Note: the PDK is modified. The flow below ran on IHP SG13G2 with a modified .lib file, in which the cells' delays, pin capacitances and power were randomly rescaled. The results are therefore not those of the original IHP SG13G2. The other PDK files (.lef, .gds, wire RC) are unchanged.

`src/rtl/ps2_host_tx_pkg.sv`:
```
// ps2_host_tx_pkg: shared PS/2 host states, command bytes and frame builder.
package ps2_host_tx_pkg;

   typedef enum logic [2:0] {
      S_IDLE,
      S_INHIBIT,
      S_RELEASE,
      S_SHIFT,
      S_ACK,
      S_WAIT_IDLE
   } state_t;

   localparam logic [7:0] PS2_CMD_RESET    = 8'hFF;
   localparam logic [7:0] PS2_CMD_ENABLE   = 8'hF4;
   localparam logic [7:0] PS2_CMD_SET_RATE = 8'hF3;
   localparam logic [7:0] PS2_ACK          = 8'hFA;

   // {stop, odd parity, data}; shifted out LSB first
   function automatic logic [9:0] tx_frame(input logic [7:0] d);
      return {1'b1, ~^d, d};
   endfunction

endpackage

```
`src/rtl/ps2_sync_edge.sv`:
```
// ps2_sync_edge: 2-flop synchroniser for PS/2 pads with falling-edge pulse on bit 0 (the clock line).
module ps2_sync_edge #(
   parameter int W = 2
) (
   input  logic         clk,
   input  logic         rst,
   input  logic [W-1:0] d,
   output logic [W-1:0] q,
   output logic         fall
);

   logic [W-1:0] meta;
   logic         prev;

   always_ff @(posedge clk or negedge rst)
      if (!rst) begin
         meta <= '1;
         q    <= '1;
         prev <= 1'b1;
      end else begin
         meta <= d;
         q    <= meta;
         prev <= q[0];
      end

   assign fall = prev & ~q[0];

endmodule

```
`src/rtl/ps2_host_tx.sv`:
```
// ps2_host_tx: PS/2 host-to-device command transmitter (inhibit, request-to-send, shift, ack check).
module ps2_host_tx
   import ps2_host_tx_pkg::*;
#(
   parameter int CLK_FREQ_HZ    = 100_000_000,
   parameter int INHIBIT_CYCLES = CLK_FREQ_HZ / 10_000,
   parameter int TIMEOUT_CYCLES = CLK_FREQ_HZ / 1_000 * 15
) (
   input  logic       clk,
   input  logic       rst,
   input  logic       ps2_clk_i,
   input  logic       ps2_data_i,
   output logic       ps2_clk_oe,
   output logic       ps2_data_oe,
   input  logic       tx_valid,
   input  logic [7:0] tx_data,
   output logic       tx_ready,
   output logic       busy,
   output logic       tx_done,
   output logic       tx_err
);

   localparam int IW = $clog2(INHIBIT_CYCLES + 1);
   localparam int WW = $clog2(TIMEOUT_CYCLES + 1);

   state_t          state, next;
   logic [9:0]      shreg;
   logic [3:0]      bitcnt;
   logic [IW-1:0]   inh_cnt;
   logic [WW-1:0]   wd;
   logic            clk_s, data_s, fall;
   logic            accept, inh_last, active, timeout;

   ps2_sync_edge #(.W(2)) u_sync (
      .clk  (clk),
      .rst  (rst),
      .d    ({ps2_data_i, ps2_clk_i}),
      .q    ({data_s, clk_s}),
      .fall (fall)
   );

   assign tx_ready   = state == S_IDLE;
   assign busy       = ~tx_ready;
   assign ps2_clk_oe = state == S_INHIBIT;
   assign accept     = tx_valid & tx_ready;
   assign inh_last   = state == S_INHIBIT && inh_cnt == IW'(INHIBIT_CYCLES - 1);
   assign active     = state inside {S_RELEASE, S_SHIFT, S_ACK, S_WAIT_IDLE};
   assign timeout    = active && wd == WW'(TIMEOUT_CYCLES);

   always_ff @(posedge clk or negedge rst)
      if (!rst) state <= S_IDLE;
      else      state <= next;

   always_comb begin
      next    = state;
      tx_done = 1'b0;
      tx_err  = 1'b0;
      unique case (state)
         S_IDLE:      next = accept ? S_INHIBIT : S_IDLE;
         S_INHIBIT:   next = inh_last ? S_RELEASE : S_INHIBIT;
         S_RELEASE:   next = S_SHIFT;
         S_SHIFT:     next = (fall && bitcnt == 4'd9) ? S_ACK : S_SHIFT;
         S_ACK: if (fall) begin
            next   = data_s ? S_IDLE : S_WAIT_IDLE;
            tx_err = data_s;
         end
         S_WAIT_IDLE: if (clk_s && data_s) begin
            next    = S_IDLE;
            tx_done = 1'b1;
         end
         default:     next = S_IDLE;
      endcase
      // watchdog overrides everything so done and err stay exclusive
      if (timeout) begin
         next    = S_IDLE;
         tx_done = 1'b0;
         tx_err  = 1'b1;
      end
   end

   always_ff @(posedge clk or negedge rst)
      if (!rst) begin
         shreg       <= '0;
         bitcnt      <= '0;
         inh_cnt     <= '0;
         wd          <= '0;
         ps2_data_oe <= 1'b0;
      end else begin
         if (accept) begin
            shreg   <= tx_frame(tx_data);
            bitcnt  <= '0;
            inh_cnt <= '0;
         end
         if (state == S_INHIBIT && inh_cnt != IW'(INHIBIT_CYCLES)) inh_cnt <= inh_cnt + 1'b1;
         if (inh_last) ps2_data_oe <= 1'b1;
         wd <= active ? wd + 1'b1 : '0;
         if (state == S_SHIFT && fall) begin
            ps2_data_oe <= ~shreg[0];
            shreg       <= shreg >> 1;
            bitcnt      <= bitcnt + 1'b1;
         end
         if (timeout) ps2_data_oe <= 1'b0;
      end

endmodule

```
`config.mk`:
```
export PLATFORM = ihp-sg13g2
export DESIGN_NAME = ps2_host_tx
export DESIGN_NICKNAME = d
export VERILOG_FILES = /design/src/rtl/ps2_host_tx_pkg.sv /design/src/rtl/ps2_sync_edge.sv /design/src/rtl/ps2_host_tx.sv
export SDC_FILE = /design/constraint.sdc
export NUM_CORES = 1
export LEC_CHECK = 0
export ABC_AREA = 1
export BUFFER_PORTS_ARGS = -buffer_cell sg13g2_buf_4
export CORE_MARGIN = 17
export CORE_UTILIZATION = 55
export DETAILED_ROUTE_END_ITERATION = 10
export LIB_FILES = /design/modified/sg13g2_stdcell_typ_1p20V_25C.lib
export PLACE_DENSITY = 0.84
export SLEW_MARGIN = 20
export SYNTH_ARGS = -nofsm -noshare
export SYNTH_HDL_FRONTEND = slang
export SYNTH_HIERARCHICAL = 1
export SYNTH_SLANG_ARGS = --single-unit
```
`constraint.sdc`:
```
create_clock -name clk -period 3.6 [get_ports clk]
set_input_delay 1.08 -clock clk [delete_from_list [all_inputs] [get_ports clk]]
set_output_delay 1.08 -clock clk [all_outputs]
set_load 0.05 [all_outputs]
```
`ihp-sg13g2_excerpts/config.mk`:
```
# Some lines of ihp-sg13g2/config.mk
# A value set with ?= is a default, which the design's own settings replace.
export DONT_USE_CELLS += \
sg13g2_lgcp_1 \
sg13g2_sighold \
sg13g2_slgcp_1 \
sg13g2_dfrbp_2
export IO_PLACER_V ?= Metal2
export IO_PLACER_H ?= Metal3
export CORE_MARGIN ?= 17.5
export PLACE_DENSITY ?= 0.65
export MIN_ROUTING_LAYER    ?= Metal2
export MAX_ROUTING_LAYER    ?= Metal5
```
`ihp-sg13g2_excerpts/tech.lef`:
```
# Some lines of ihp-sg13g2/lef/sg13g2_tech.lef
LAYER Metal2
  TYPE ROUTING ;
  DIRECTION VERTICAL ;
  PITCH 0.48 ;
  WIDTH 0.20 ;
END Metal2
LAYER Metal3
  TYPE ROUTING ;
  DIRECTION HORIZONTAL ;
  PITCH 0.42 ;
  WIDTH 0.20 ;
END Metal3
LAYER Metal4
  TYPE ROUTING ;
  DIRECTION VERTICAL ;
  PITCH 0.48 ;
  WIDTH 0.20 ;
END Metal4
LAYER Metal5
  TYPE ROUTING ;
  DIRECTION HORIZONTAL ;
  PITCH 0.42 ;
  WIDTH 0.20 ;
END Metal5
# Some lines of ihp-sg13g2/lef/sg13g2_stdcell.lef
SITE CoreSite
  CLASS CORE ;
  SIZE 0.48 BY 3.78 ;
END CoreSite
```
`ihp-sg13g2_excerpts/setRC.tcl`:
```
# Some lines of ihp-sg13g2/setRC.tcl
# Resistance in kohm and capacitance in pF, per um of wire. Final timing uses extracted values instead.
set_layer_rc -layer Metal2 -resistance 2.53519E-03 -capacitance 1.69121E-04
set_layer_rc -layer Metal3 -resistance 1.54329E-03 -capacitance 1.82832E-04
set_layer_rc -layer Metal4 -resistance 6.31424E-04 -capacitance 1.66454E-04
set_layer_rc -layer Metal5 -resistance 6.84051E-04 -capacitance 8.57431E-05
set_wire_rc -signal -resistance 2.07259E-03 -capacitance 1.73072E-04
set_wire_rc -clock -resistance 2.48603E-03 -capacitance 1.44812E-04
```
`ihp-sg13g2_excerpts/modified/cells.lib`:
```
/* Modified .lib (not the original IHP SG13G2 values) */
/* An excerpt, not the whole library; the values are the modified ones that the flow read. It holds,
   for a selection of cell families, the type with the most total area after synthesis (run 1). It
   also covers part of the worst setup path after layout (run 1). Some of that path's arcs have
   their delay table, with only the index points near the path's slews and loads. The other tables
   are samples, cut to their first index points. Everything else is left out. */
/* /design/modified/sg13g2_stdcell_typ_1p20V_25C.lib (modified) */
library (sg13g2_stdcell_typ_1p20V_25C) {
  delay_model : table_lookup;
  capacitive_load_unit (1,pf);
  leakage_power_unit : "1pW";
  time_unit : "1ns";
  voltage_unit : "1V";
  input_threshold_pct_fall : 50;
  input_threshold_pct_rise : 50;
  nom_voltage : 1.2;
  output_threshold_pct_fall : 50;
  output_threshold_pct_rise : 50;
  slew_lower_threshold_pct_fall : 20;
  slew_lower_threshold_pct_rise : 20;
  slew_upper_threshold_pct_fall : 80;
  slew_upper_threshold_pct_rise : 80;
  power_lut_template (POWER_7x7ds1) {
    variable_1 : input_transition_time;
    variable_2 : total_output_net_capacitance;
  }
  lu_table_template (TIMING_DELAY_7x7ds1) {
    variable_1 : input_net_transition;
    variable_2 : total_output_net_capacitance;
  }
  power_lut_template (passive_POWER_7x1ds1) {
    variable_1 : input_transition_time;
  }
  cell (sg13g2_a21oi_1) {
    area : 9.072;
    cell_leakage_power : 182.018;
    pin (Y) {
      direction : "output";
      function : "!((A1*A2)+B1)";
      timing () {
        related_pin : "A1";
        timing_sense : negative_unate;
        timing_type : combinational;
        cell_rise (TIMING_DELAY_7x7ds1) {
          index_1 ("0.0186, 0.0966");
          index_2 ("0.001, 0.0234");
          values ( \
            "0.0619215, 0.235888", \
            "0.0958951, 0.278734" \
          );
        }
      }
    }
    pin (A1) {
      direction : "input";
      capacitance : 0.00289336;
    }
    pin (A2) {
      direction : "input";
      capacitance : 0.00292751;
    }
    pin (B1) {
      direction : "input";
      capacitance : 0.00276316;
    }
  }
  cell (sg13g2_and2_1) {
    area : 9.072;
    cell_leakage_power : 257.331;
    pin (X) {
      direction : "output";
      function : "(A*B)";
      timing () {
        related_pin : "A";
        timing_sense : positive_unate;
        timing_type : combinational;
        cell_rise (TIMING_DELAY_7x7ds1) {
          index_1 ("0.0186, 0.0966");
          index_2 ("0.001, 0.0234, 0.039");
          values ( \
            "0.0722643, 0.147239, 0.194876", \
            "0.107351, 0.183387, 0.23094" \
          );
        }
      }
    }
    pin (A) {
      direction : "input";
      capacitance : 0.00226288;
    }
    pin (B) {
      direction : "input";
      capacitance : 0.00225715;
    }
  }
  cell (sg13g2_buf_1) {
    area : 7.2576;
    cell_leakage_power : 118.039;
    pin (X) {
      direction : "output";
      function : "A";
    }
    pin (A) {
      direction : "input";
      capacitance : 0.00276134;
    }
  }
  cell (sg13g2_buf_4) {
    area : 14.5152;
    pin (X) {
      direction : "output";
      function : "A";
      timing () {
        related_pin : "A";
        timing_sense : positive_unate;
        timing_type : combinational;
        cell_fall (TIMING_DELAY_7x7ds1) {
          index_1 ("0.0186, 0.0966");
          index_2 ("0.001, 0.0936, 0.156");
          values ( \
            "0.0961647, 0.195035, 0.249571", \
            "0.153761, 0.254185, 0.308963" \
          );
        }
      }
    }
    pin (A) {
      direction : "input";
      capacitance : 0.00451662;
    }
  }
  cell (sg13g2_dfrbpq_1) {
    area : 48.9888;
    cell_leakage_power : 898.508;
    pin (Q) {
      direction : "output";
      function : "IQ";
      timing () {
        related_pin : "CLK";
        timing_sense : non_unate;
        timing_type : rising_edge;
        cell_fall (TIMING_DELAY_7x7ds1) {
          index_1 ("0.0186, 0.0966");
          index_2 ("0.001, 0.0234");
          values ( \
            "0.203656, 0.276036", \
            "0.2533, 0.325846" \
          );
        }
      }
    }
    pin (CLK) {
      direction : "input";
      capacitance : 0.00335131;
      internal_power () {
        rise_power (passive_POWER_7x1ds1) {
          index_1 ("0.0186, 0.0966");
          values ( \
            "0.0123724, 0.0119398" \
          );
        }
      }
    }
    pin (D) {
      direction : "input";
      capacitance : 0.00171774;
    }
    pin (RESET_B) {
      direction : "input";
      capacitance : 0.00615486;
    }
    ff (IQ,IQN) {
      clear : "RESET_B'";
      clocked_on : "CLK";
      next_state : "D";
    }
  }
  cell (sg13g2_inv_1) {
    area : 5.4432;
    cell_leakage_power : 64.8933;
    pin (Y) {
      direction : "output";
      function : "!(A)";
      timing () {
        related_pin : "A";
        timing_sense : negative_unate;
        timing_type : combinational;
        cell_fall (TIMING_DELAY_7x7ds1) {
          index_1 ("0.0186, 0.0966");
          index_2 ("0.001, 0.0234, 0.039");
          values ( \
            "0.0274396, 0.0995645, 0.147119", \
            "0.0547642, 0.162633, 0.214565" \
          );
        }
      }
      internal_power () {
        related_pin : "A";
        rise_power (POWER_7x7ds1) {
          index_1 ("0.0186, 0.0966, 0.174");
          index_2 ("0.001, 0.0234, 0.039");
          values ( \
            "0.00209535, 0.00269449, 0.00268625", \
            "0.00209473, 0.00236097, 0.00246676", \
            "0.00234793, 0.00228411, 0.00234801" \
          );
        }
      }
    }
    pin (A) {
      direction : "input";
      capacitance : 0.00246601;
    }
  }
  cell (sg13g2_nand2_1) {
    area : 7.2576;
    cell_leakage_power : 87.7452;
    pin (Y) {
      direction : "output";
      function : "!(A*B)";
      internal_power () {
        related_pin : "B";
        rise_power (POWER_7x7ds1) {
          index_1 ("0.0186, 0.0966, 0.174");
          index_2 ("0.001, 0.0234");
          values ( \
            "0.00234014, 0.00251714", \
            "0.00215713, 0.00235383", \
            "0.0022967, 0.00227985" \
          );
        }
      }
    }
    pin (A) {
      direction : "input";
      capacitance : 0.00317452;
    }
    pin (B) {
      direction : "input";
      capacitance : 0.00327593;
    }
  }
  cell (sg13g2_nand4_1) {
    area : 10.8864;
    pin (Y) {
      direction : "output";
      function : "!(A*B*C*D)";
      timing () {
        related_pin : "C";
        timing_sense : negative_unate;
        timing_type : combinational;
        cell_fall (TIMING_DELAY_7x7ds1) {
          index_1 ("0.0186, 0.0966");
          index_2 ("0.001, 0.0234");
          values ( \
            "0.0902763, 0.29311", \
            "0.119518, 0.327296" \
          );
        }
      }
    }
    pin (A) {
      direction : "input";
      capacitance : 0.00315813;
    }
    pin (B) {
      direction : "input";
      capacitance : 0.00331137;
    }
    pin (C) {
      direction : "input";
      capacitance : 0.00333198;
    }
    pin (D) {
      direction : "input";
      capacitance : 0.00329927;
    }
  }
  cell (sg13g2_nor4_1) {
    area : 10.8864;
    cell_leakage_power : 110.736;
    pin (Y) {
      direction : "output";
      function : "!(A+B+C+D)";
      timing () {
        related_pin : "D";
        timing_sense : negative_unate;
        timing_type : combinational;
        cell_rise (TIMING_DELAY_7x7ds1) {
          index_1 ("0.0966, 0.174");
          index_2 ("0.001, 0.0234");
          values ( \
            "0.155099, 0.593179", \
            "0.185874, 0.637084" \
          );
        }
      }
    }
    pin (A) {
      direction : "input";
      capacitance : 0.00370357;
    }
    pin (B) {
      direction : "input";
      capacitance : 0.00372372;
    }
    pin (C) {
      direction : "input";
      capacitance : 0.00368569;
    }
    pin (D) {
      direction : "input";
      capacitance : 0.00351241;
    }
  }
  cell (sg13g2_o21ai_1) {
    area : 9.072;
    cell_leakage_power : 110.177;
    pin (Y) {
      direction : "output";
      function : "!((A1+A2)*B1)";
      timing () {
        related_pin : "A1";
        timing_sense : negative_unate;
        timing_type : combinational;
        cell_rise (TIMING_DELAY_7x7ds1) {
          index_1 ("0.0186, 0.0966, 0.174");
          index_2 ("0.001, 0.0234, 0.039");
          values ( \
            "0.0741941, 0.248226, 0.367392", \
            "0.105837, 0.284196, 0.403676", \
            "0.126411, 0.314979, 0.434897" \
          );
        }
      }
    }
    pin (A1) {
      direction : "input";
      capacitance : 0.00313554;
    }
    pin (A2) {
      direction : "input";
      capacitance : 0.00310676;
    }
    pin (B1) {
      direction : "input";
      capacitance : 0.00298496;
    }
  }
  cell (sg13g2_xnor2_1) {
    area : 14.5152;
    cell_leakage_power : 284.36;
    pin (Y) {
      direction : "output";
      function : "!(A^B)";
      timing () {
        related_pin : "A";
        timing_sense : non_unate;
        timing_type : combinational;
        cell_rise (TIMING_DELAY_7x7ds1) {
          index_1 ("0.0186, 0.0966");
          index_2 ("0.001, 0.0234");
          values ( \
            "0.0826821, 0.283351", \
            "0.124545, 0.332246" \
          );
        }
      }
    }
    pin (A) {
      direction : "input";
      capacitance : 0.00455365;
    }
    pin (B) {
      direction : "input";
      capacitance : 0.00412153;
    }
  }
}
```
(results with the modified .lib)
=== Word level (Yosys, flattened, before mapping) ===
Cells that the tools add are included.

* Bitwise logic cells: 5
* Add/subtract/negate cells: 3
* Equal/unequal tests: 11
* Reduce and logical (&&, ||, !) cells: 13
* Muxes and demuxes: 24

{| class="wikitable"
|+ Operator list
! operator !! number
|-
| $mux 14 || 2
|-
| $add 21x1->21 const B || 1
|-
| $eq 21x21->1 const B || 1
|-
| $mux 21 || 1
|-
| $mux 10 || 2
|-
| $pmux 3 s6 || 1
|-
| $mux 3 || 5
|-
| $add 14x1->14 const B || 1
|-
| $eq 14x14->1 const B || 1
|-
| $ne 14x14->1 const B || 1
|-
| $mux 1 || 10
|-
| $mux 4 || 2
|-
| $reduce_xnor 8->1 || 1
|-
| $eq 3x2->1 const B || 2
|-
| $eq 3x3->1 const B || 2
|-
| $logic_and 1x1->1 || 6
|-
| $add 4x1->4 const B || 1
|-
| $eq 4x4->1 const B || 1
|-
| $reduce_bool 2->1 || 2
|-
| $reduce_bool 4->1 || 1
|-
| $eq 3x1->1 const B || 1
|-
| $logic_not 3->1 || 1
|-
| $ne 3x2->1 const B || 1
|-
| $ne 3x3->1 const B || 1
|-
| 5 further kinds || 8
|}

* Bits of input ports: 13
* Register bits after elaboration: 58
* Output and inout port bits: 6

=== Logic depth before layout (Yosys ltp) ===
Gate-level depths: netlist (run 1).

* Word-level depth: 6
* Mapped depth: 14
* Mapped depth without buffers: 14

=== By module ===
The synthesis (run 1) kept the hierarchy.

{| class="wikitable"
|+ By module, submodules not included
! module !! cells an instance !! area an instance (um^2) !! instances
|-
| ps2_host_tx || 361 || 5022.2 || 1
|-
| ps2_sync_edge || 12 || 295.7 || 1
|}

=== Worst setup path after synthesis (run 1) ===
OpenSTA, ideal clock, no wires.

* Path kind: register -> output
* Start: register wd[3]
* End: output port tx_done
* Path buffers: 0
* Path slack: 1170 ps
* Arrival: 1350 ps
* Cell stages (with the launch flop): 9
* Cells stage by stage: dfrbpq_1 inv_1 nand4_1 nor4_1 nand4_1 inv_1 nor3_1 nand3_1 inv_1

* Longest elaborated chain between the ends: 3

{| class="wikitable"
|+ RTL lines
! what !! RTL line !! RTL
|-
| from (decl) || ps2_host_tx.sv:30 || <nowiki>logic [WW-1:0] wd;</nowiki>
|-
| from (signal assigned) || ps2_host_tx.sv:96 || <nowiki>wd <= active ? wd + 1'b1 : '0;</nowiki>
|-
| $eq 21x21->1 || ps2_host_tx.sv:48 || <nowiki>assign timeout = active && wd == WW'(TIMEOUT_CYCLES);</nowiki>
|-
| $logic_and 1x1->1 || ps2_host_tx.sv:48 ||
|-
| $mux 1 || ps2_host_tx.sv:74 || <nowiki>if (timeout) begin</nowiki>
|-
| to (decl) || ps2_host_tx.sv:19 || <nowiki>output logic tx_done,</nowiki>
|}

Every way passes these cells.

=== Final worst setup path (run 1) ===
Ends and elaborated chain as after synthesis.

=== Use of the excerpt's cells after synthesis (run 1) ===
{| class="wikitable"
|+ Cells by type
! cell !! number !! area of all instances (um^2)
|-
| dfrbpq_1 || 58 || 2841.4
|-
| nand2_1 || 77 || 558.8
|-
| inv_1 || 90 || 489.9
|-
| o21ai_1 || 25 || 226.8
|-
| nand4_1 || 13 || 141.5
|-
| a21oi_1 || 8 || 72.6
|-
| xnor2_1 || 5 || 72.6
|-
| nor4_1 || 4 || 43.5
|-
| buf_1 || 4 || 29.0
|-
| buf_4 || 1 || 14.5
|-
| and2_1 || 1 || 9.1
|-
| other types (13) || 87 || 818.3
|-
| total || 373 || 5318.0
|}

=== Cell delays on the worst setup path of the routed design (run 1) ===
With extracted wires. A load is pins plus wire; the timer also models wire resistance, so a delay can differ from the table's value at that load.

* Path kind: register -> output
* Launch clock arrival: 0.5863 ns

{| class="wikitable"
|+ Arc by arc
! cell !! pins !! edges !! wire delay to the input (ns) !! input slew (ns) !! load capacitance (pF) !! cell delay (ns) !! output arrival (ns)
|-
| dfrbpq_1 || CLK to Q || rise to fall || 0.0000 || 0.0598 || 0.0146 || 0.2736 || 0.8599
|-
| inv_1 || A to Y || fall to rise || 0.0001 || 0.0696 || 0.0080 || 0.0803 || 0.9403
|-
| nand4_1 || C to Y || rise to fall || 0.0001 || 0.0667 || 0.0057 || 0.1512 || 1.0915
|-
| nor4_1 || D to Y || fall to rise || 0.0001 || 0.1160 || 0.0078 || 0.2976 || 1.3892
|-
| nand4_1 || A to Y || rise to fall || 0.0001 || 0.3231 || 0.0091 || 0.2408 || 1.6300
|-
| inv_1 || A to Y || fall to rise || 0.0000 || 0.1965 || 0.0132 || 0.1590 || 1.7890
|-
| nor3_1 || C to Y || rise to fall || 0.0001 || 0.1298 || 0.0076 || 0.1246 || 1.9137
|-
| nand3_1 || A to Y || fall to rise || 0.0001 || 0.0929 || 0.0033 || 0.0644 || 1.9782
|-
| inv_1 || A to Y || rise to fall || 0.0000 || 0.0479 || 0.0047 || 0.0519 || 2.0301
|-
| buf_4 || A to X || fall to fall || 0.0000 || 0.0354 || 0.0546 || 0.1652 || 2.1953
|}

* Arrival: 2.1964 ns
* Data required time: 2.5200 ns
* Path slack: 0.3236 ns

(results with the modified .lib)
==> results.ini, run 1 <==
[global_route]
grtUsageTotal_pct=6.974
grt-ovfl-total=0
grt_pass1_wl_mm=13.85
antenna_found_initial=0
grt_max_degree=17
grt_pass1_vias=2447

[yosys]
ys_warn_count=4
yosysMostFrequentCell=inv_1
yosysTopAreaCell=dfrbpq_1
ys_seq_area_share_pct=53.43
synth_top_area_share_pct=53.43
yosys-top-cells-area=dfrbpq_1 53%, nand2_1 11%, inv_1 9.2%, nand3_1 8.7%, o21ai_1 4.3%
syn_area_um2=5318
syn-instance-count=373
synthFlopType=dfrbpq_1
ys_types=24
synth_seq_cells=58
yosys-top-cells-count=90 x inv_1, 77 x nand2_1, 58 x dfrbpq_1, 51 x nand3_1, 25 x o21ai_1
syn_avg_cell_area_um2=14.26
syn_nets=386

[sta]
setup_tns_ps=0
fmaxAchievable_mhz=305.2
holdWs_ps=271.6
drv_fanout=1
period_minus_slack_ps=3276
hold_violations=0
setup_viol=0
skew_ps=4.083
rsz0062_at_grt=false
fin_crit_sh_pct=91.01
max_slew.worst_pin.slew_ps=391.5
drv_slew=0
slew_headroom_pct=84.39
setup_ws_ps=323.6

[critical_path]
crit_top_cell=inv_1
cp.arrival_ps=2200
reg2regPathDepth=14
required_ps=2520
r2r-end=wd[20]
endpoint_kind=primary output
slowest_stage=nor4_1
r2r_start=wd[0]
worst-setup-path-type=reg -> out
crit_chain=inv_1 > nand4_1 > nor4_1 > nand4_1 > inv_1 > nor3_1 > nand3_1 > inv_1 > buf_4
startpoint=wd[3]
critPathLaunchType=flip-flop
worstPathMaxFanout=4
r2r_setup_slack_ps=1120
critical-path-max-stage-delay_ps=300

[drt]
via_per_inst=5.785
dr.pass1.iters=4
initialDrtViolationCount=197
drc=0
drtAntennaViolNets=0
wl_per_cell_um=19.26
totalWireLength_mm=8.223
vias=2470

[finish]
n_antenna_cell=0
finalInstanceArea_um2=6115
fillers=466
fin_nets=436
area_growth_pct=14.98
drive_above_1_share_pct=12.18

[die]
start_util_pct=57.47
design.die.area_um2=17510
nWellTaps=0
ios=19
die_w_um=132.3
core_area_um2=9253
row_count=25
die_h_um=132.3

[place]
port_buffers=18
dpl.hpwl_mm=6.268
gp_congestion=0.4748
placed_area_um2=5668
dp_slack_ps=992.0

[pwr]
p_comb_share_pct=1.9
p_sw_w=0.0002277
pwr-share-clk_pct=39.1
cellLeakagePower_nw=258.9
swShare_pct=14.37
internal-power_w=0.001357
peakVddDrop_mv=3.870
total_power_w=0.001585
power_frac_seq_pct=59.0
cellPowerDensity_nw_per_um2=259.2

[worst_hold_path]
whs_endpoint=u_sync/q[1]
hold_path_class=reg -> reg
hp-start=u_sync/meta[1]
hold_depth=0

[outcome]
status=finished, violations left
violations=max-fanout violations

[clocking]
clock_latency_ps=590
clkSinkCount=58
post-cts-setup-buffers=0
cts_tree=done
cts_root_buf=buf_4
cts_resized=0
cts_hold_buf=0
numCtsBuffers=17
clk_pin_slew_ps=60
cts_max_level=4
clock_path_buffers=2

[run]
cap_viol_max_count=0

## layout by cell type, fill, tap and decap left out, drive strengths merged, types with 3 or more instances in the layout
master  instances
o21ai          25
inv            97
nand2b         10
xnor2           5
buf            59
a21oi           8
dfrbpq         58
nand3          51
nor4            4
nor2            6
nand4          13
nand3b          3
nand2          78
a21o            3
## through the flow
step | instances | utilization, %
finish | 427 | 66.08
global route | 427 | 66.08
CTS | 427 | 66.08
detailed placement | 404 | 61.25
global placement | 404 | 61.25
floorplan | 373 | -
## logic make-up after synthesis
family	share of synthesized area [%]
buffers and inverters	11.05
AOI/OAI and AO/OA	6.823
xor gates and xnor gates	1.911
DFF	53.43
and+or+nand+nor	26.78
## routing by layer
layer   GRT usage (%)  vias to the layer above  wire length, µm  share of wire, %
Metal5              0                        -               12              0.15
Metal1              -                     1318                -                 -
Metal3          10.94                       47             3525                43
Metal4              0                        2              299               3.6
Metal2          17.78                     1103             4385                53
## registers in the layout, indices dropped and copies added (netlist names)
| signal | cells |
|---|---|
| bitcnt | 4 |
| inh_cnt | 14 |
| ps2_data_oe | 1 |
| shreg | 10 |
| state | 3 |
| u_sync/meta | 2 |
| u_sync/prev | 1 |
| u_sync/q | 2 |
| wd | 21 |
## critical path: cells and delay by family (launching register included)
family	cells	cell delay (ps)
buf+inv	4	460
flops	1	270
simple gates	5	870
## power by group through the flow
stage | sequential (W) | combinational (W) | clock, W
detailed placement | 0.000952 | 0.0000304 | 0
finish | 0.000935 | 0.0000303 | 0.000619
floorplan | 0.000952 | 0.00000878 | 0
CTS | 0.000935 | 0.0000305 | 0.000631
global placement | 0.000952 | 0.0000298 | 0
global route | 0.000934 | 0.0000326 | 0.000661
## worst max-delay path by stage
stage / cells after the start / slack [ps] / end
2_1_floorplan: 8 / 1170 / tx_done
3_3_place_gp: 9 / 1000 / tx_done
3_5_place_dp: 9 / 990 / tx_done
4_1_cts: 9 / 280 / tx_done
5_1_grt: 9 / 10 / tx_done
6_report: 9 / 320 / tx_done
## cell type report
cell class | count | area, µm² | share of cell area, %
clock buffer | 23 | 446.3 | 7.300
inverter | 97 | 544.3 | 8.902
timing repair buffer | 36 | 393.7 | 6.439
multi-input combinational | 213 | 1889 | 30.89
sequential | 58 | 2841 | 46.47
Power figures use the tool's default switching activity.
==> run 2, diff against run 1 <==
--- a/config.mk
+++ b/config.mk
@@ -8,12 +8,13 @@
 export ABC_AREA = 1
 export BUFFER_PORTS_ARGS = -buffer_cell sg13g2_buf_4
 export CORE_MARGIN = 17
-export CORE_UTILIZATION = 55
+export CORE_UTILIZATION = 54
 export DETAILED_ROUTE_END_ITERATION = 10
 export LIB_FILES = /design/modified/sg13g2_stdcell_typ_1p20V_25C.lib
-export PLACE_DENSITY = 0.84
+export PLACE_DENSITY = 0.86
 export SLEW_MARGIN = 20
 export SYNTH_ARGS = -nofsm -noshare
 export SYNTH_HDL_FRONTEND = slang
 export SYNTH_HIERARCHICAL = 1
 export SYNTH_SLANG_ARGS = --single-unit
+export TNS_END_PERCENT = 100
==> constraint.sdc (replaced) <==
create_clock -name clk -period 2.9 [get_ports clk]
set_input_delay 0.87 -clock clk [delete_from_list [all_inputs] [get_ports clk]]
set_output_delay 0.87 -clock clk [all_outputs]
set_load 0.05 [all_outputs]
(results with the modified .lib)
==> run 2 against run 1 <==
Compared with the run above:
- the run ends with max-fanout violations, negative setup slack unresolved
- global-route usage increased by 0.53 points
- power increased by 24%
- core utilization increased by 2.9 points
- sequential share of layout area decreased by 2.2 points
==> results.ini, run 2 (synthesis results as in run 1) <==
[outcome]
status=finished, violations left
violations=max-fanout violations, negative setup slack

[die]
ios=19  ; unchanged
die_w_um=133.2  ; +0.68%
die_h_um=133.2  ; +0.68%
core_area_um2=9344  ; +0.98%
start_util_pct=56.91  ; -0.56 points
design.die.area_um2=17750  ; +1.4%
row_count=25  ; unchanged
nWellTaps=0  ; unchanged

[finish]
fillers=412  ; -12%
largest_reg_flops=21  ; unchanged
layout_commonest_cell=inv_1
drive_above_1_share_pct=17.51  ; +5.3 points
layout_common_cells=80 x inv_1, 74 x nand2_1, 51 x nand3_1
top_register=wd
fin_nets=466  ; +6.9%
area_growth_pct=21.26
reg_top3=wd (21), inh_cnt (14), shreg (10)
n_antenna_cell=0  ; unchanged

[worst_hold_path]
hold_depth=0  ; unchanged
hold_path_class=reg -> reg
whs_endpoint=u_sync/q[1]
hp-start=u_sync/meta[1]

[critical_path]
cp.arrival_ps=2190  ; about the same
critPathLaunchType=flip-flop
reg2regPathDepth=19  ; +5
critical-path-max-stage-delay_ps=270  ; -30 ps
slowest_stage=dfrbpq_2
worst-setup-path-type=reg -> out
r2r-end=state[0]
r2r_start=wd[16]
crit_family=simple AND/OR/NAND/NOR gates
endpoint_kind=primary output
worstPathMaxFanout=2  ; -2
required_ps=2030  ; -490 ps
path_buf_inv=5  ; +1
r2r_setup_slack_ps=-30  ; -1150 ps
crit_chain=inv_4 > nand4_1 > nor4_2 > nand4_1 > buf_1 > inv_2 > nor3_2 > nand3_1 > inv_2 > buf_8

[pwr]
total_power_w=0.001973  ; +24%
peakVddDrop_mv=6.964  ; +80%
cellPowerDensity_nw_per_um2=306.0  ; +18%
cellLeakagePower_nw=257.6  ; -0.51%

[clocking]
clock_latency_ps=590  ; about the same
numCtsBuffers=17  ; unchanged
clk_pin_slew_ps=60  ; about the same
clock_path_buffers=2  ; unchanged
cts_hold_buf=0  ; unchanged
clkSinkCount=58  ; unchanged
cts_tree=done
cts_root_buf=buf_4
cts_max_level=4  ; unchanged

[place]
port_buffers=18  ; unchanged
dp_slack_ps=425.9  ; -566.1 ps
dpl.hpwl_mm=6.285  ; +0.28%
gp_congestion=0.4726  ; -0.46%

[sta]
slew_headroom_pct=84.22  ; -0.17 points
setup_ws_ps=-158.8  ; -482.4 ps
rsz0062_at_grt=true
max_slew.worst_pin.slew_ps=395.8  ; +4.295 ps
skew_ps=6.056  ; +1.973 ps
period_minus_slack_ps=3059
drv_slew=0  ; unchanged
setup_viol=2  ; +2
hold_violations=0  ; unchanged
drv_fanout=1  ; unchanged
fmaxAchievable_mhz=326.9
fin_crit_sh_pct=105.5

[global_route]
antenna_found_initial=0  ; unchanged
grtUsageTotal_pct=7.507  ; +0.53 points
grt_max_degree=17  ; unchanged
grt_pass1_wl_mm=14.95  ; +7.9%
grt-ovfl-total=0  ; unchanged
grt_pass1_vias=2523  ; +3.1%

[drt]
vias=2689  ; +8.9%
via_per_inst=5.884  ; +1.7%
drtAntennaViolNets=0  ; unchanged
wl_per_cell_um=20.61  ; +7.0%
totalWireLength_mm=9.418  ; +15%
dr.pass1.iters=4  ; unchanged
initialDrtViolationCount=244  ; +24%
drc=0  ; unchanged

[run]
cap_viol_max_count=0  ; unchanged

run 2: per-stage QoR:
step	TNS [ps]	util, %	area [µm²]	std cells	hold WS (ps)
2_1_floorplan	0	-	5318	373	245.9
3_3_place_gp	0	60.68	5670	404	247.7
3_5_place_dp	0	60.68	5670	404	252.5
4_1_cts	-104.2	67.92	6347	451	273.4
5_1_grt	-606.2	69.01	6448	457	256.0
6_report	-192.5	69.01	6448	457	269.4
run 2: area by class of cell:
cell class	count	area (µm²)	share of cell area, %
Timing Repair Buffer	66	638.7	9.904
Sequential cell	58	2858	44.32
Multi-Input combinational cell	213	1936	30.02
Clock buffer	23	446.3	6.922
Inverter	97	569.7	8.835
run 2: routing by layer:
metal	vias up	wire [µm]	GRT usage [%]
Metal3	103	3706	10.62
Metal1	1383	-	-
Metal4	4	611	0.3695
Metal2	1199	5080	20.24
Metal5	-	20	0
run 2: repair_timing:
action                                 in CTS  in global routing
pin swaps                                   3                  9
endpoints found under the hold margin       0                  0
setup endpoints to repair                   2                  8
resized for setup                          13                 17
setup buffers                              25                 10
run 2: worst max path at each step:
stage,cells past startpoint,to,startpoint
2_1_floorplan,8,inh_cnt[13],state[0]
3_3_place_gp,9,tx_done,wd[3]
3_5_place_dp,9,tx_done,wd[3]
4_1_cts,9,tx_done,wd[2]
5_1_grt,10,tx_done,wd[16]
6_report,10,tx_done,wd[16]
run 2: where the power goes:
group | internal (W) | total [W] | switching (W)
Sequential | 0.00116 | 0.00116 | 0.000000871
Clock | 0.000506 | 0.000773 | 0.000266
Combinational | 0.0000181 | 0.0000386 | 0.0000205
Total | 0.00169 | 0.00197 | 0.000287
==> run 3, diff against run 2 <==
--- a/config.mk
+++ b/config.mk
@@ -8,10 +8,12 @@
 export ABC_AREA = 1
 export BUFFER_PORTS_ARGS = -buffer_cell sg13g2_buf_4
 export CORE_MARGIN = 17
-export CORE_UTILIZATION = 54
+export CORE_UTILIZATION = 55
+export CTS_BUF_LIST = sg13g2_buf_8
+export CTS_CLUSTER_DIAMETER = 120
 export DETAILED_ROUTE_END_ITERATION = 10
 export LIB_FILES = /design/modified/sg13g2_stdcell_typ_1p20V_25C.lib
-export PLACE_DENSITY = 0.86
+export PLACE_DENSITY = 0.87
 export SLEW_MARGIN = 20
 export SYNTH_ARGS = -nofsm -noshare
 export SYNTH_HDL_FRONTEND = slang
(results with the modified .lib)
==> run 3 against run 2 <==
Compared with the run above:
- the run ends with max-fanout violations unresolved
- fmax rose by 9.0%
- global-route usage fell by 0.40 points
- clock skew rose by 0.93 ps
- critical endpoint unchanged
==> results.ini, run 3 (synthesis results as in run 1) <==
[place]
port_buffers=18  ; unchanged
dp_cells=405  ; +0.25%
dpl.hpwl_mm=6.159  ; -2.0%
gp_congestion=0.5026  ; +6.3%
placed_area_um2=5685  ; +0.26%
dp_slack_ps=439.2  ; +13.35 ps

[sta]
skew_ps=6.986  ; +0.9300 ps
drv_slew=0  ; unchanged
setup_ws_ps=94.72  ; +253.5 ps
holdWs_ps=271.0  ; +1.612 ps
setup_viol=0  ; -2
fin_crit_sh_pct=96.73  ; -8.7 points
hold_violations=0  ; unchanged
max_slew.worst_pin.slew_ps=391.2  ; -4.558 ps
fmaxAchievable_mhz=356.5  ; +9.0%
rsz0062_at_grt=true
drv_fanout=1  ; unchanged
slew_headroom_pct=84.40  ; +0.18 points
period_minus_slack_ps=2805  ; -253.5 ps

[clocking]
clkSinkCount=58  ; unchanged
clk_pin_slew_ps=50  ; about the same
cts_hold_buf=0  ; unchanged
clock_latency_ps=400  ; -190 ps
cts_tree=done
cts_root_buf=buf_8
numCtsBuffers=17  ; unchanged
cts_max_level=4  ; unchanged
clock_path_buffers=2  ; unchanged

[outcome]
violations=max-fanout violations
status=finished, violations left

[global_route]
antenna_found_initial=0  ; unchanged
grt-ovfl-total=0  ; unchanged
grtUsageTotal_pct=7.107  ; -0.40 points
grt_pass1_wl_mm=14.13  ; -5.4%
grt_max_degree=17  ; unchanged
grt_pass1_vias=2503  ; -0.79%

[critical_path]
endpoint_kind=primary output
critPathLaunchType=flip-flop
required_ps=2030  ; about the same
worst-setup-path-type=reg -> out
worstPathMaxFanout=3  ; +1
r2r_setup_slack_ps=440  ; +470 ps
cp.arrival_ps=1940  ; -250 ps

[drt]
initialDrtViolationCount=134  ; -45%
drc=0  ; unchanged
vias=2518  ; -6.4%
wl_per_cell_um=19.11  ; -7.3%
via_per_inst=5.789  ; -1.6%
drtAntennaViolNets=0  ; unchanged
totalWireLength_mm=8.314  ; -12%
dr.pass1.iters=4  ; unchanged

[finish]
fin_cells=435  ; -4.8%
layout_common_cells=90 x inv_1, 75 x nand2_1, 56 x dfrbpq_1
drive_above_1_share_pct=13.79  ; -3.7 points
reg_top3=wd (21), inh_cnt (14), shreg (10)
layout_commonest_cell=inv_1
largest_reg_flops=21  ; unchanged
finalInstanceArea_um2=6231  ; -3.4%
n_antenna_cell=0  ; unchanged
area_growth_pct=17.16
top_register=wd
fin_nets=444  ; -4.7%
fillers=441  ; +7.0%

[die]
start_util_pct=57.47  ; +0.56 points
nWellTaps=0  ; unchanged
design.die.area_um2=17510  ; -1.4%
ios=19  ; unchanged
die_h_um=132.3  ; -0.68%
die_w_um=132.3  ; -0.68%
row_count=25  ; unchanged
core_area_um2=9253  ; -0.97%

[run]
cap_viol_max_count=0  ; unchanged

[pwr]
peakVddDrop_mv=3.662  ; -47%
cellLeakagePower_nw=258.3  ; +0.30%
cellPowerDensity_nw_per_um2=311.1  ; +1.7%

[worst_hold_path]
hold_path_class=reg -> reg

## run 3: final timing paths
check,start,endpoint,depth (start not counted)
setup / recovery,wd[19],tx_done,9
setup reg to reg,wd[1],wd[16],12
max in group asynchronous,rst,wd[20],3
hold / removal,u_sync/meta[0],u_sync/q[0],0
hold reg to reg,u_sync/meta[0],u_sync/q[0],0
min in group asynchronous,rst,shreg[8],1
## run 3: cell type report
class / instances / area [µm²] / area share [%]
Clock buffer: 17 / 401.0 / 6.436
Clock inverter: 6 / 32.66 / 0.5242
Inverter: 97 / 558.8 / 8.969
Multi-Input combinational cell: 213 / 1914 / 30.72
Sequential cell: 58 / 2845 / 45.66
Timing Repair Buffer: 44 / 479.0 / 7.688
## run 3: metal layers
metal / wire, µm / GRT usage (%) / up-vias / share of wire, %
Metal3: 3478 / 10.94 / 55 / 42
Metal5: 0 / 0 / - / 0
Metal2: 4552 / 18.24 / 1125 / 55
Metal4: 283 / 0.1609 / 0 / 3.4
Metal1: - / - / 1338 / -
## run 3: critical path, cell delays in order, from the launching register on
cell	delay (ps)
dfrbpq_2	270
inv_4	40
nand4_1	170
nor4_2	290
nand4_1	260
inv_2	100
nor3_2	100
nand3_1	100
inv_2	60
buf_8	140
## run 3: through the flow
step | util (%) | setup TNS [ps] | power [W]
after floorplan | - | 0 | 0.001193
after global routing | 67.33 | -105.8 | 0.001988
after detailed placement | 61.43 | 0 | 0.001220
after global placement | 61.43 | 0 | 0.001219
final | 67.33 | 0 | 0.001938
after CTS | 66.31 | 0 | 0.001948
## run 3: report_power, final
group	switching [W]	internal (W)
Clock	0.000264	0.000471
Combinational	0.0000197	0.0000186
Sequential	0.000000873	0.00116
Total	0.000285	0.00165
## run 3: what timing repair did
action | 4_1_cts | 5_1_grt
gates resized for setup | 2 | 13
pin swaps | 0 | 5
endpoints found under the setup margin | 1 | 2
setup buffers | 0 | 7
